### src/rtl/stereo_gain_scheduler_if.sv
// Sample/volume bus of the stereo gain scheduler: two input FIFOs (FWFT read side),
// two output FIFOs (write side) and the host volume controls.
interface stereo_gain_scheduler_if #(
  parameter int DATA_SIZE = 32
);
  logic [DATA_SIZE-1:0] vol_target;
  logic                 vol_load;
  logic [DATA_SIZE-1:0] vol_cur;
  logic                 l_in_empty;
  logic                 l_in_rd_en;
  logic [DATA_SIZE-1:0] l_in_dout;
  logic                 r_in_empty;
  logic                 r_in_rd_en;
  logic [DATA_SIZE-1:0] r_in_dout;
  logic                 l_out_full;
  logic                 l_out_wr_en;
  logic [DATA_SIZE-1:0] l_out_din;
  logic                 r_out_full;
  logic                 r_out_wr_en;
  logic [DATA_SIZE-1:0] r_out_din;
  logic                 busy;

  // The scheduler is the master: it pops the input FIFOs and pushes the output FIFOs.
  modport master (
    input  vol_target, vol_load,
    input  l_in_empty, l_in_dout, r_in_empty, r_in_dout,
    input  l_out_full, r_out_full,
    output vol_cur, l_in_rd_en, r_in_rd_en,
    output l_out_wr_en, l_out_din, r_out_wr_en, r_out_din, busy
  );

  modport slave (
    output vol_target, vol_load,
    output l_in_empty, l_in_dout, r_in_empty, r_in_dout,
    output l_out_full, r_out_full,
    input  vol_cur, l_in_rd_en, r_in_rd_en,
    input  l_out_wr_en, l_out_din, r_out_wr_en, r_out_din, busy
  );
endinterface

### src/rtl/stereo_gain_scheduler.sv
// Shares one signed multiplier between left and right audio channels and ramps the
// volume toward the host target once per stereo pair (on each right-channel write).
module stereo_gain_scheduler #(
  parameter int DATA_SIZE = 32,
  parameter int BITS      = 10,
  parameter int RAMP_STEP = 16
) (
  input  logic                    clock,
  input  logic                    reset,
  stereo_gain_scheduler_if.master bus
);
  localparam int PW = 2 * DATA_SIZE;
  localparam logic signed [DATA_SIZE-1:0] UNITY   = DATA_SIZE'(1 << BITS);
  localparam logic signed [DATA_SIZE-1:0] STEP_V  = DATA_SIZE'(RAMP_STEP);
  localparam logic signed [DATA_SIZE:0]   STEP_W  = (DATA_SIZE + 1)'(RAMP_STEP);
  localparam logic signed [DATA_SIZE:0]   NSTEP_W = -STEP_W;
  localparam logic LEFT  = 1'b0;
  localparam logic RIGHT = 1'b1;

  typedef enum logic [1:0] {
    S_IDLE  = 2'd0,
    S_MUL   = 2'd1,
    S_WRITE = 2'd2
  } state_t;

  state_t state, state_next;

  logic                        ptr;
  logic                        ch;
  logic signed [DATA_SIZE-1:0] x;
  logic signed [DATA_SIZE-1:0] vol;
  logic signed [DATA_SIZE-1:0] vol_tgt;
  logic signed [DATA_SIZE-1:0] vol_ramp;
  logic signed [DATA_SIZE:0]   diff;
  logic signed [PW-1:0]        prod;
  logic                        prod_unused;
  logic                        l_elig, r_elig, grant_l, grant_r;

  assign l_elig = !bus.l_in_empty && !bus.l_out_full;
  assign r_elig = !bus.r_in_empty && !bus.r_out_full;

  // The pointer only breaks ties; a lone eligible channel is always served.
  assign grant_l = (state == S_IDLE) && l_elig && (!r_elig || ptr == LEFT);
  assign grant_r = (state == S_IDLE) && r_elig && (!l_elig || ptr == RIGHT);

  always_ff @(posedge clock or negedge reset) begin
    if (!reset) state <= S_IDLE;
    else        state <= state_next;
  end

  always_comb begin
    state_next = state;
    case (state)
      S_IDLE:  if (grant_l || grant_r) state_next = S_MUL;
      S_MUL:   state_next = S_WRITE;
      S_WRITE: state_next = S_IDLE;
      default: state_next = S_IDLE;
    endcase
  end

  always_comb begin
    bus.l_in_rd_en  = grant_l;
    bus.r_in_rd_en  = grant_r;
    bus.l_out_wr_en = 1'b0;
    bus.r_out_wr_en = 1'b0;
    bus.busy        = (state != S_IDLE);
    if (state == S_WRITE) begin
      bus.l_out_wr_en = (ch == LEFT);
      bus.r_out_wr_en = (ch == RIGHT);
    end
  end

  // Difference is one bit wider so opposite-sign extremes cannot wrap.
  assign diff = (DATA_SIZE + 1)'(vol_tgt) - (DATA_SIZE + 1)'(vol);

  always_comb begin
    if (diff > STEP_W)       vol_ramp = vol + STEP_V;
    else if (diff < NSTEP_W) vol_ramp = vol - STEP_V;
    else                     vol_ramp = vol_tgt;
  end

  always_ff @(posedge clock or negedge reset) begin
    if (!reset) begin
      x       <= '0;
      ch      <= LEFT;
      prod    <= '0;
      ptr     <= LEFT;
      vol     <= UNITY;
      vol_tgt <= UNITY;
    end else begin
      if (bus.vol_load) vol_tgt <= bus.vol_target;
      if (grant_l) begin
        x  <= bus.l_in_dout;
        ch <= LEFT;
      end else if (grant_r) begin
        x  <= bus.r_in_dout;
        ch <= RIGHT;
      end
      if (state == S_MUL) prod <= PW'(x) * PW'(vol);
      if (state == S_WRITE) begin
        ptr <= ~ch;
        if (ch == RIGHT) vol <= vol_ramp;
      end
    end
  end

  // Taking bits [BITS +: DATA_SIZE] is the floor shift by BITS, truncated without saturation.
  assign bus.l_out_din = prod[BITS +: DATA_SIZE];
  assign bus.r_out_din = prod[BITS +: DATA_SIZE];
  assign bus.vol_cur   = vol;
  assign prod_unused   = ^{prod[PW-1:BITS+DATA_SIZE], prod[BITS-1:0]};
endmodule

### src/flat_wrapper.sv
// flat-port wrapper written by rule: the top's interface ports become plain ports
module stereo_gain_scheduler_flat 
#(
  parameter int DATA_SIZE = 32,
  parameter int BITS      = 10,
  parameter int RAMP_STEP = 16
)
  (clock, reset, bus_vol_target, bus_vol_load, bus_l_in_empty, bus_l_in_dout, bus_r_in_empty, bus_r_in_dout, bus_l_out_full, bus_r_out_full, bus_vol_cur, bus_l_in_rd_en, bus_r_in_rd_en, bus_l_out_wr_en, bus_l_out_din, bus_r_out_wr_en, bus_r_out_din, bus_busy);
  stereo_gain_scheduler_if #(.DATA_SIZE(DATA_SIZE)) bus_i ();
  input  logic clock;
  input  logic reset;
  input wire logic [$bits(bus_i.vol_target)-1:0] bus_vol_target;
  input wire logic [$bits(bus_i.vol_load)-1:0] bus_vol_load;
  input wire logic [$bits(bus_i.l_in_empty)-1:0] bus_l_in_empty;
  input wire logic [$bits(bus_i.l_in_dout)-1:0] bus_l_in_dout;
  input wire logic [$bits(bus_i.r_in_empty)-1:0] bus_r_in_empty;
  input wire logic [$bits(bus_i.r_in_dout)-1:0] bus_r_in_dout;
  input wire logic [$bits(bus_i.l_out_full)-1:0] bus_l_out_full;
  input wire logic [$bits(bus_i.r_out_full)-1:0] bus_r_out_full;
  output wire logic [$bits(bus_i.vol_cur)-1:0] bus_vol_cur;
  output wire logic [$bits(bus_i.l_in_rd_en)-1:0] bus_l_in_rd_en;
  output wire logic [$bits(bus_i.r_in_rd_en)-1:0] bus_r_in_rd_en;
  output wire logic [$bits(bus_i.l_out_wr_en)-1:0] bus_l_out_wr_en;
  output wire logic [$bits(bus_i.l_out_din)-1:0] bus_l_out_din;
  output wire logic [$bits(bus_i.r_out_wr_en)-1:0] bus_r_out_wr_en;
  output wire logic [$bits(bus_i.r_out_din)-1:0] bus_r_out_din;
  output wire logic [$bits(bus_i.busy)-1:0] bus_busy;
  assign bus_i.vol_target = bus_vol_target;
  assign bus_i.vol_load = bus_vol_load;
  assign bus_i.l_in_empty = bus_l_in_empty;
  assign bus_i.l_in_dout = bus_l_in_dout;
  assign bus_i.r_in_empty = bus_r_in_empty;
  assign bus_i.r_in_dout = bus_r_in_dout;
  assign bus_i.l_out_full = bus_l_out_full;
  assign bus_i.r_out_full = bus_r_out_full;
  assign bus_vol_cur = bus_i.vol_cur;
  assign bus_l_in_rd_en = bus_i.l_in_rd_en;
  assign bus_r_in_rd_en = bus_i.r_in_rd_en;
  assign bus_l_out_wr_en = bus_i.l_out_wr_en;
  assign bus_l_out_din = bus_i.l_out_din;
  assign bus_r_out_wr_en = bus_i.r_out_wr_en;
  assign bus_r_out_din = bus_i.r_out_din;
  assign bus_busy = bus_i.busy;
  stereo_gain_scheduler #(.DATA_SIZE(DATA_SIZE), .BITS(BITS), .RAMP_STEP(RAMP_STEP)) u_core (.clock(clock), .reset(reset), .bus(bus_i));
endmodule
### config.mk
export PLATFORM = ihp-sg13g2
export DESIGN_NAME = stereo_gain_scheduler_flat
export DESIGN_NICKNAME = d
export VERILOG_FILES = /design/src/rtl/stereo_gain_scheduler_if.sv /design/src/rtl/stereo_gain_scheduler.sv /design/src/flat_wrapper.sv
export SDC_FILE = /design/constraint.sdc
export NUM_CORES = 2
export LEC_CHECK = 0
export ABC_AREA = 0
export BUFFER_PORTS_ARGS = -buffer_cell sg13g2_buf_2
export CAP_MARGIN = 30
export CORE_MARGIN = 24
export CORE_UTILIZATION = 40
export DETAILED_ROUTE_END_ITERATION = 10
export GPL_TIMING_DRIVEN = 0
export PLACE_DENSITY = 0.58
export SLEW_MARGIN = 0
export SYNTH_ARGS = -nofsm -noshare
export SYNTH_HDL_FRONTEND = slang
export SYNTH_SLANG_ARGS = --single-unit
### constraint.sdc
create_clock -name clock -period 5.5 [get_ports clock]
set_clock_uncertainty 0.1 [all_clocks]
set_input_delay 0.275 -clock clock [delete_from_list [all_inputs] [get_ports clock]]
set_output_delay 0.275 -clock clock [all_outputs]
set_load 0.01 [all_outputs]
==> flow_summary.toml <==
[status]
status = "finished with violations"
violations = "max-fanout violations, negative setup slack"

[worst_setup_path]
reg2reg_from = "u_core.x[1]"
cpPeakStageDelay_ns = 0.23
crit_arrival_ns = 5.86
cp-end-kind = "register"
rrSetupSlack_ns = -0.28
cp.required_ns = 5.59
startpoint = "u_core.x[1]"
worstSetupStartpointType = "register"
r2r_cells = 50
r2r_end = "u_core.prod[33]"
crit_family = "buffers and inverters"
cp_num_buf_inv = 28
cp_max_fo = 8
critPathKind = "reg2reg"
crit_path_frequent_cell = "buf_1"
cpMaxStageDelayCell = "a221oi_1"

[drt]
wire_per_inst_um = 32.83
firstDrtPassIters = 5
route.detailed.drc = 0
via_per_inst = 6.392
wl_mm = 268.8
drt_iter0_drc = 4609
vias = 52340
drt.antenna.violating_nets = 0

[timing]
finalHoldViolCount = 0
finalCriticalPeriod_ns = 5.778
period_share = 1.051
drv_fanout = 1
slew-limit-headroom = 0.7738
finalMaxSlewViolations = 0
fmax_mhz = 173.1
worstMarginPinSlew_ns = 0.5671
rsz0062_at_grt = "true"
final.setup.tns_ns = -1.122
finalSetupViolations = 9
setup_slack_ns = -0.2778

[clocking]
clk_pin_slew_ns = 0.03
numCtsBuffers = 49
cts_tree = "done"
htree_num_levels = 5
clk_latency_ns = 0.33
clkSinkCount = 132
root_buffer = "buf_16"
clock_path_buffers = 3

[min_path]
worstHoldPathCells = 3
holdPathEnd = "u_core.x[5]"
hp-start = "bus_l_in_dout[5]"
hp-class = "in2reg"

[synth]
synth_nets = 7352
synth_area_leader_cell = "xnor2_1"
yosysTopAreaCellShare = 0.1985
ys.flop_type = "dfrbpq_1"
synth_area_leaders = "xnor2_1 20%, nand2_1 12%, o21ai_1 8.3%"
ys_ff_latch = 132
syn_avg_cell_area_um2 = 11.12
yosysMostFrequentCell = "nand2_1"
yosys_warnings = 1
synth_cell_types = 43
synth_common_cells = "1314 x nand2_1, 1102 x xnor2_1, 741 x o21ai_1"
ys_seq_area_frac = 0.08024
synth_area_um2 = 80600
syn_inst = 7249

[flow_run]
cap_violations = 0

[final_layout]
fin_util = 0.4608
drive_gt1_frac = 0.1192
n_fill_cell = 12840
antenna_cells = 0
multiInputGateArea_um2 = 63210
fin_cells = 8188
register_area_um2 = 6486
synthToLayoutAreaGrowth_pct = 14.44
final_nets = 8289

[place]
dp_cells = 7809
dpl_worst_slack_ns = -1.957
hpwl_mm = 225.7
gp_congestion = 0.5649
io_buffers = 202

[floorplanning]
rows = 118
fp.dieArea_um2 = 246900
die_w_um = 496.9
start_util = 0.4026
die_h_um = 496.9
io_pins = 204
tap_cells = 0
core_area_um2 = 200200

[global_routing]
grt_overflow_total = 0
antenna_found_initial = 3
grt_start_max_net_pins = 17
grt_pass1_vias = 48320
track_usage = 0.1354
grt_first_pass_wirelength_mm = 378.6
## sequential cells by signal, indices dropped and copies added, names as in the netlist
| signal | count |
|---|---|
| u_core.ptr | 1 |
| u_core.state | 2 |
| u_core.vol_tgt | 32 |
| u_core.prod | 32 |
| u_core.ch | 1 |
| u_core.bus.vol_cur | 32 |
| u_core.x | 32 |
## placed cells by master (no fill, tap or decap), drive strengths merged, types with 125 or more instances in the layout
master  count
or2       196
nor2      478
xor2      381
buf      1722
a22oi     170
o21ai     741
dfrbpq    132
nand2b    162
xnor2    1102
nand3     134
nand2    1330
nor2b     125
inv       176
a21oi     427
and2      209
## logic make-up (layout without fill, tap and decap cells)
group,Yosys count,in the layout,share of synthesized area
XOR/XNOR,1483,1483,0.2671
multiplexers,67,67,0.01513
buffers and inverters,1018,1957,0.1398
AND/OR/NAND/NOR,3025,3025,0.3120
flip-flops,132,132,0.08024
AO/OA/AOI/OAI,1524,1524,0.1858
## metal layers
layer   track usage  wire (µm)  part of all wire
Metal5     0.002495       2255            0.0084
Metal4      0.02752      31330              0.12
Metal3       0.2088     112900              0.42
Metal2       0.3151     122300              0.46
## stage by stage
step	hold WS (ns)	instance area, µm²
2_1_floorplan	0.1861	80600
3_3_place_gp	0.1796	82430
3_5_place_dp	0.1838	85030
4_1_cts	0.007927	91380
5_1_grt	0.03471	92240
6_report	0.1294	92240
## worst register-to-register path, delay by kind of cell (launching register included)
| family | cells | stage delay, ns |
|---|---|---|
| xor+xnor | 1 | 0.10 |
| mux | 1 | 0.11 |
| buf+inv | 28 | 2.99 |
| simple gates | 11 | 1.14 |
| flops | 1 | 0.18 |
| compound gates | 9 | 1.07 |
## worst max path at each step
stage,endpoint,slack (ns),cells after the start
finish,u_core.prod[33],-0.28,50
global route,u_core.prod[33],-0.69,49
CTS,u_core.prod[41],-0.20,43
detailed placement,u_core.prod[41],-1.96,40
global placement,u_core.prod[41],-0.59,34
floorplan,u_core.prod[41],1.11,36
## cell type report
type                       instances  share of cell area
timing repair buffer             891             0.09719
inverter                         172             0.01058
buffer                           841              0.1123
sequential                       132             0.07032
clock buffer                      49             0.02410
clock inverter                     4           0.0002360
multi-input combinational       6099              0.6853
## what timing repair did
action	in CTS	in global routing
resized for setup	342	91
pin swaps	127	95
setup endpoints to repair	55	39
hold buffers	57	0
setup buffers	224	64
hold endpoints to repair	45	0
Power is left out: the tool's default activity adds up to more than one toggle a clock period on the data nets, which glitch-free logic cannot reach.
